<file path="src/rtl/uart_rx_edge_bit_cnt_p.sv">
// Edge/bit counter for the UART receiver with a runtime prescale and frame length.
// It also decodes the per-bit and per-frame completion pulses and the mid-bit sample strobes.
module uart_rx_edge_bit_cnt_p #(
    parameter int PRESCALE_W = 6,
    parameter int BIT_CNT_W  = 4
) (
    input  logic                  clk,
    input  logic                  rst,
    input  logic                  enable,
    input  logic [PRESCALE_W-1:0] prescale,
    input  logic [BIT_CNT_W-1:0]  frame_bits,
    output logic [PRESCALE_W-1:0] edge_cnt,
    output logic [BIT_CNT_W-1:0]  bit_cnt,
    output logic                  busy,
    output logic                  sample_en,
    output logic                  sample_last,
    output logic                  bit_done,
    output logic                  frame_done,
    output logic                  cfg_err
);

    typedef enum logic {
        IDLE = 1'b0,
        RUN  = 1'b1
    } state_t;

    localparam logic [PRESCALE_W-1:0] P_ONE   = PRESCALE_W'(1);
    localparam logic [PRESCALE_W-1:0] P_MIN   = PRESCALE_W'(4);
    localparam logic [BIT_CNT_W-1:0]  B_ONE   = BIT_CNT_W'(1);
    localparam logic [BIT_CNT_W-1:0]  FB_MIN  = BIT_CNT_W'(2);

    state_t                  state;
    logic [PRESCALE_W-1:0]   p_q;
    logic [BIT_CNT_W-1:0]    fb_q;
    logic [PRESCALE_W-1:0]   mid;
    logic                    cfg_ok;
    logic                    last_edge;
    logic                    last_bit;
    logic                    active;

    assign cfg_ok    = (prescale >= P_MIN) && (frame_bits >= FB_MIN);
    assign mid       = p_q >> 1;
    assign last_edge = (edge_cnt == p_q - P_ONE);
    assign last_bit  = (bit_cnt == fb_q - B_ONE);

    // Reset also masks the strobes so a reset cycle never emits a pulse.
    assign active      = (state == RUN) && enable && rst;
    assign busy        = (state == RUN);
    assign sample_en   = active && ((edge_cnt == mid - P_ONE) || (edge_cnt == mid) ||
                                    (edge_cnt == mid + P_ONE));
    assign sample_last = active && (edge_cnt == mid + P_ONE);
    assign bit_done    = active && last_edge;
    assign frame_done  = bit_done && last_bit;

    // NOTE: sequential state uses non-blocking assignments only, so every register
    // here sees the pre-edge values of the others regardless of statement order.
    always_ff @(posedge clk) begin
        if (!rst) begin
            state    <= IDLE;
            edge_cnt <= '0;
            bit_cnt  <= '0;
            p_q      <= '0;
            fb_q     <= '0;
            cfg_err  <= 1'b0;
        end else begin
            case (state)
                IDLE: begin
                    edge_cnt <= '0;
                    bit_cnt  <= '0;
                    if (enable) begin
                        if (cfg_ok) begin
                            p_q     <= prescale;
                            fb_q    <= frame_bits;
                            cfg_err <= 1'b0;
                            state   <= RUN;
                        end else begin
                            cfg_err <= 1'b1;
                        end
                    end
                end
                RUN: begin
                    if (!enable) begin
                        state    <= IDLE;
                        edge_cnt <= '0;
                        bit_cnt  <= '0;
                    end else if (last_edge) begin
                        // Wrapping bit_cnt keeps RUN, so back-to-back frames have no gap.
                        edge_cnt <= '0;
                        bit_cnt  <= last_bit ? '0 : bit_cnt + B_ONE;
                    end else begin
                        edge_cnt <= edge_cnt + P_ONE;
                    end
                end
                default: state <= IDLE;
            endcase
        end
    end

endmodule
</file>
<file path="config.mk">
export PLATFORM = asap7
export DESIGN_NAME = uart_rx_edge_bit_cnt_p
export DESIGN_NICKNAME = d
export VERILOG_FILES = /design/src/rtl/uart_rx_edge_bit_cnt_p.sv
export SDC_FILE = /design/constraint.sdc
export NUM_CORES = 1
export LEC_CHECK = 0
export BUFFER_PORTS_ARGS = -buffer_cell BUFx2_ASAP7_75t_R
export CORE_UTILIZATION = 60
export CORNER = BC
export CTS_BUF_LIST = BUFx4_ASAP7_75t_R BUFx8_ASAP7_75t_R
export DETAILED_ROUTE_END_ITERATION = 8
export PLACE_DENSITY = 0.85
export SETUP_SLACK_MARGIN = 50.0
export SLEW_MARGIN = 20
export SYNTH_ARGS = -nofsm -noshare
export SYNTH_HDL_FRONTEND = slang
export SYNTH_SLANG_ARGS = --single-unit
</file>
<file path="constraint.sdc">
# times in ps, capacitances in fF
create_clock -name clk -period 340 [get_ports clk]
set_input_delay 34 -clock clk [delete_from_list [all_inputs] [get_ports clk]]
set_output_delay 34 -clock clk [all_outputs]
set_load 2 [all_outputs]
</file>
=== After elaboration in Yosys (flattened, before gate mapping) ===
Index checks and enable logic that the tools add are counted.

* Register bits after elaboration: 22
* Output and inout port bits: 16
* Bits of input ports: 13
* Word-level logic and storage cells: 44

* Reductions and logical operators: 11
* Magnitude comparators: 2
* Equality and inequality tests: 6
* $add $sub $neg: 6
* Bitwise logic cells: 1
* Muxes and demuxes: 12

{| class="wikitable"
|+ Operator list
! operator !! number
|-
| $eq 6x6->1 || 3
|-
| $mux 4 || 3
|-
| $mux 6 || 2
|-
| $pmux 6 s2 || 1
|-
| $pmux 4 s2 || 1
|-
| $logic_and 1x1->1 || 7
|-
| $add 5x1->6 const B || 1
|-
| $add 6x1->6 const B || 1
|-
| $eq 6x5->1 || 1
|-
| $ge 6x3->1 const B || 1
|-
| $sub 5x1->6 const B || 1
|-
| $sub 6x1->6 const B || 1
|-
| $add 4x1->4 const B || 1
|-
| $eq 4x4->1 || 1
|-
| $ge 4x2->1 const B || 1
|-
| $mux 1 || 4
|-
| $sub 4x1->4 const B || 1
|-
| $ne 3x2->1 const B || 1
|-
| $reduce_and 3->1 || 1
|-
| $logic_or 1x1->1 || 2
|-
| $pmux 1 s2 || 1
|-
| $reduce_and 2->1 || 1
|-
| $not 1->1 || 1
|}

=== Longest topological paths before layout ===
* Word-level depth: 6
* Depth in mapped cells: 8
* Gate-level depth less buffers: 6

=== Worst setup path after synthesis ===
No wires, ideal clock.

* Path kind: register to output
* Start point: register p_q[2]
* End point: output port frame_done
* Setup slack: 111.1 ps
* Data required time: 306.0 ps
* Buffers on the path: 1
* Stages on the path, launching flop included: 8
* Arrival: 194.9 ps
* Cells stage by stage: DFFHQNx1 -> BUFx6f -> AND4x2 -> XNOR2x2 -> OA211x2 -> OR4x2 -> NOR2x1 -> AND2x2

* Cells in the longest elaborated chain, start to end: 4

{| class="wikitable"
|+ RTL lines
! element !! line !! source
|-
| from (decl) || 33 || <nowiki>logic [PRESCALE_W-1:0] p_q;</nowiki>
|-
| from (signal assigned) || 72 || <nowiki>p_q <= prescale;</nowiki>
|-
| $sub 6x1->6 || 43 || <nowiki>assign last_edge = (edge_cnt == p_q - P_ONE);</nowiki>
|-
| $eq 6x6->1 || 43 ||
|-
| $logic_and 1x1->1 || 52 || <nowiki>assign bit_done = active && last_edge;</nowiki>
|-
| via bit_done || 17 || <nowiki>output logic bit_done,</nowiki>
|-
| $logic_and 1x1->1 || 53 || <nowiki>assign frame_done = bit_done && last_bit;</nowiki>
|-
| to (decl) || 18 || <nowiki>output logic frame_done,</nowiki>
|}

The timed path passes the listed nets, and every way through them passes these cells.

=== Final worst setup path ===
* Start point: register p_q[2]
* End point: output port frame_done

* Cells in the longest elaborated chain, start to end: 4

{| class="wikitable"
|+ RTL lines
! element !! line
|-
| $sub 6x1->6 || 43
|-
| $eq 6x6->1 || 43
|-
| $logic_and 1x1->1 || 52
|-
| $logic_and 1x1->1 || 53
|}

No other way between the ends.

==> impl_metrics.env <==
export IMPL_status="complete, no violations"
export IMPL_dr_total_vias=1749
export IMPL_gpl_final_weighted_congestion=0.508
export IMPL_totalNegativeSetupSlack_ps=0
export IMPL_post_route_drc_violation_count=0
export IMPL_yosys_top_cells_count="INVx1_ASAP7_75t_R, DFFHQNx1_ASAP7_75t_R, AND3x1_ASAP7_75t_R"
export IMPL_endpoint_kind="output port"
export IMPL_use_m3_pct=19.2
export IMPL_cp_launch_type="flop"
export IMPL_cts_hold_buffers_added=0
export IMPL_grt_pass1_vias=1738
export IMPL_static_leakage_power_nw=16.6
export IMPL_route_antenna_remaining_nets=0
export IMPL_power_density_nw_per_um2=9210
export IMPL_number_of_levels_in_the_clock_h_tree=1
export IMPL_synth_yosys_warnings=1
export IMPL_cts_root_buffer="BUFx4_ASAP7_75t_R"
export IMPL_synth_area_top_cells="DFFHQNx1_ASAP7_75t_R, XNOR2x2_ASAP7_75t_R, AND3x1_ASAP7_75t_R, NAND2x1_ASAP7_75t_R, XOR2x2_ASAP7_75t_R"
export IMPL_grtUsagem2_pct=15.3
export IMPL_clock_path_buffers=2
export IMPL_syn_mean_instance_area_um2=0.121
export IMPL_cp_startpoint="p_q[2]$_SDFFE_PN0P_"
export IMPL_cts_tree="built"
export IMPL_std_cell_rows=22
export IMPL_holdCritPathClass="in -> reg"
export IMPL_cts_sinks=22
export IMPL_vdd_ir_drop_max_mv=2.87
export IMPL_critPathSlowestCell="DFFHQNx2_ASAP7_75t_R"
export IMPL_worst_slew_pin_transition_ps=72.1
export IMPL_floorplan_core_area_um2=36.6
export IMPL_globalRoute_totalOverflow=0
export IMPL_yosys_register_bits=22
export IMPL_clkSlewWorstSetupHoldPaths_ps=18
export IMPL_critical_path_class="reg -> out"
export IMPL_port_buffers=28
export IMPL_route_detailed_vias_per_inst=6.83
export IMPL_dieArea_um2=67.5
export IMPL_async_reset_ff_share_pct=0
export IMPL_ys_seq_area_share_pct=27.7
export IMPL_wl_per_cell_um=1.75
export IMPL_synth_cell_types=33
export IMPL_fin_nets=227
export IMPL_synth_ff_type="DFFHQNx1_ASAP7_75t_R"
export IMPL_cap_viol_max_count=0
export IMPL_layout_worst_path_cycle_share_pct=82.8
export IMPL_maxClockFrequency_mhz=3550
export IMPL_largest_net_degree_at_the_start_of_global_routing=19
export IMPL_layout_drive_gt1_share_pct=36.8
export IMPL_crit_path_cell_trace="AND4x2 > XNOR2x2 > OA211x2 > OR4x2 > NOR2x1 > AND2x2 > BUFx2"
export IMPL_grt_setup_unrepaired="false"
export IMPL_worst_slew_margin_rel_pct=77.5
export IMPL_timing_final_ws_setup_ps=58.4
export IMPL_cp_required_ps=306
export IMPL_global_route_peak_usage_layer="M3"
export IMPL_dp_hpwl_um=361
export IMPL_timing_final_crit_period_ps=282
export IMPL_crit_reg2reg_launch="p_q[2]$_SDFFE_PN0P_"
export IMPL_yosysMostFrequentCell="INVx1_ASAP7_75t_R"
export IMPL_total_routing_usage_gr_pct=8.05
export IMPL_power_report_internal_total_uw=166
export IMPL_globalRoutem4Util_pct=2.46
export IMPL_num_fill_cells=181
export IMPL_comb_power_share_pct=31.4
export IMPL_detail_route_iter0_violations=14
export IMPL_slowest_delay_ps=58
export IMPL_pwr_share_clk_pct=21.4
export IMPL_final_max_slew_viol_count=0
export IMPL_hold_path_startpoint="prescale[5]"
export IMPL_yosys_area_top_type_share_pct=27.7
export IMPL_switching_power_uw=71.3
export IMPL_netlist_area_um2=23.2
export IMPL_dp_worst_setup_slack_ps=70.8
export IMPL_p_sw_share_pct=30.0
export IMPL_timing_critical_path_arrival_ps=248
export IMPL_setup_viol_count_final=0
export IMPL_synthToLayoutAreaGrowth_pct=11.3
export IMPL_die_height_um=8.22
export IMPL_clock_latency_reported_for_the_late_side_of_the_worst_skew_pair_ps=39
export IMPL_tritoncts_num_buffers=3
export IMPL_antenna_cells_inserted=0
export IMPL_syn_num_nets=205
export IMPL_yosys_area_top_type="DFFHQNx1_ASAP7_75t_R"
export IMPL_seq_power_share_pct=47.2
export IMPL_hold_viol=0
export IMPL_cp_max_fo=10
export IMPL_floorplan_initialDensity_pct=63.4
export IMPL_dr_pass1_iters=2
export IMPL_die_x_um=8.22
export IMPL_grt_first_pass_wirelength_um=719
export IMPL_fin_worst_skew_ps=2.16
export IMPL_io_pin_count=29
export IMPL_netlist_instances=192
export IMPL_route_final_wire_length_um=447
==> worst max-delay path, delay by kind of cell (launching register included) <==
family / cells / cell delay (ps)
XOR/XNOR: 1 / 25
buffers and inverters: 1 / 14
AO/OA/AOI/OAI: 1 / 22
AND/OR/NAND/NOR: 4 / 89
flip-flops: 1 / 58
==> timing repair <==
item	4_1_cts	5_1_grt
setup buffers	1	0
endpoints found under the setup margin	2	0
resized for setup	1	0
==> power by group through the flow <==
stage               registers, mW  logic [mW]  clock network [mW]
finish                      0.112      0.0747              0.0508
CTS                         0.112      0.0742              0.0508
global route                0.113      0.0769              0.0519
floorplan                   0.112      0.0702                   0
global placement            0.115      0.0723                   0
detailed placement          0.116      0.0735                   0
==> layout make-up <==
type | count | area, um2 | area share, %
tap | 44 | 1.28 | 4.97
multi-input combinational | 134 | 14.6 | 56.4
timing repair buffer | 30 | 2.22 | 8.59
inverter | 23 | 1.01 | 3.90
clock buffer | 3 | 0.306 | 1.19
sequential | 22 | 6.43 | 24.9
==> stage by stage <==
step	cells	hold slack, ps	total power, mW	instance area, um2	util (%)
after floorplan	192	39.2	0.183	23.2	-
after global placement	252	52.2	0.188	25.4	69.4
after detailed placement	252	52.1	0.189	25.4	69.4
after CTS	256	9.75	0.237	25.8	70.5
after global routing	256	9.74	0.241	25.8	70.5
final	256	9.72	0.238	25.8	70.5
==> worst paths after layout <==
| check | endpoint | slack (ps) | cells past startpoint |
|---|---|---|---|
| worst max register to register | bit_cnt[1]$_SDFFE_PN0P_ | 91 | 7 |
| worst min-delay path | p_q[5]$_SDFFE_PN0P_ | 10 | 2 |
| worst min register to register | cfg_err$_SDFFE_PN0P_ | 56 | 3 |
| worst max-delay path | frame_done | 58 | 7 |
==> layout by cell type, fill, tap and decap left out, types with 2 or more instances in the layout <==
cell / instances
BUFx2_ASAP7_75t_R: 28
INVx1_ASAP7_75t_R: 23
DFFHQNx1_ASAP7_75t_R: 21
AND3x1_ASAP7_75t_R: 16
NAND2x1_ASAP7_75t_R: 15
AO21x1_ASAP7_75t_R: 14
OR3x1_ASAP7_75t_R: 11
OA211x2_ASAP7_75t_R: 10
XNOR2x2_ASAP7_75t_R: 9
XOR2x2_ASAP7_75t_R: 8
AND4x1_ASAP7_75t_R: 8
OR4x1_ASAP7_75t_R: 6
AND2x2_ASAP7_75t_R: 5
OR2x2_ASAP7_75t_R: 4
OAI21x1_ASAP7_75t_R: 3
AND4x2_ASAP7_75t_R: 3
NOR3x1_ASAP7_75t_R: 3
NOR2x1_ASAP7_75t_R: 3
BUFx4_ASAP7_75t_R: 3
AND5x1_ASAP7_75t_R: 2
NAND3x1_ASAP7_75t_R: 2
OR3x2_ASAP7_75t_R: 2
AO32x1_ASAP7_75t_R: 2
BUFx3_ASAP7_75t_R: 2
==> sequential cells by signal (all words and copies together) (netlist names) <==
name and flops:
p_q 6, edge_cnt 6, cfg_err 1, fb_q 4, bit_cnt 4, busy 1
==> per-layer routing <==
metal	share of wire [%]	vias up	routed length [um]
M2	36	930	160
M5	2.0	0	9
M3	54	95	241
M7	0	-	0
M4	7.8	11	35
M1	-	713	-
M6	0	0	0
==> cell families (layout without fill, tap and decap cells) <==
family                 Yosys count  count (layout)  synth area share, %
flip-flops                      22              22                 27.7
buffers and inverters           36              56                 9.56
XOR/XNOR                        17              17                 11.8
AND/OR/NAND/NOR                 82              82                 34.4
AO/OA/AOI/OAI                   35              35                 16.6
No activity file was read; power rests on OpenSTA's default activity.
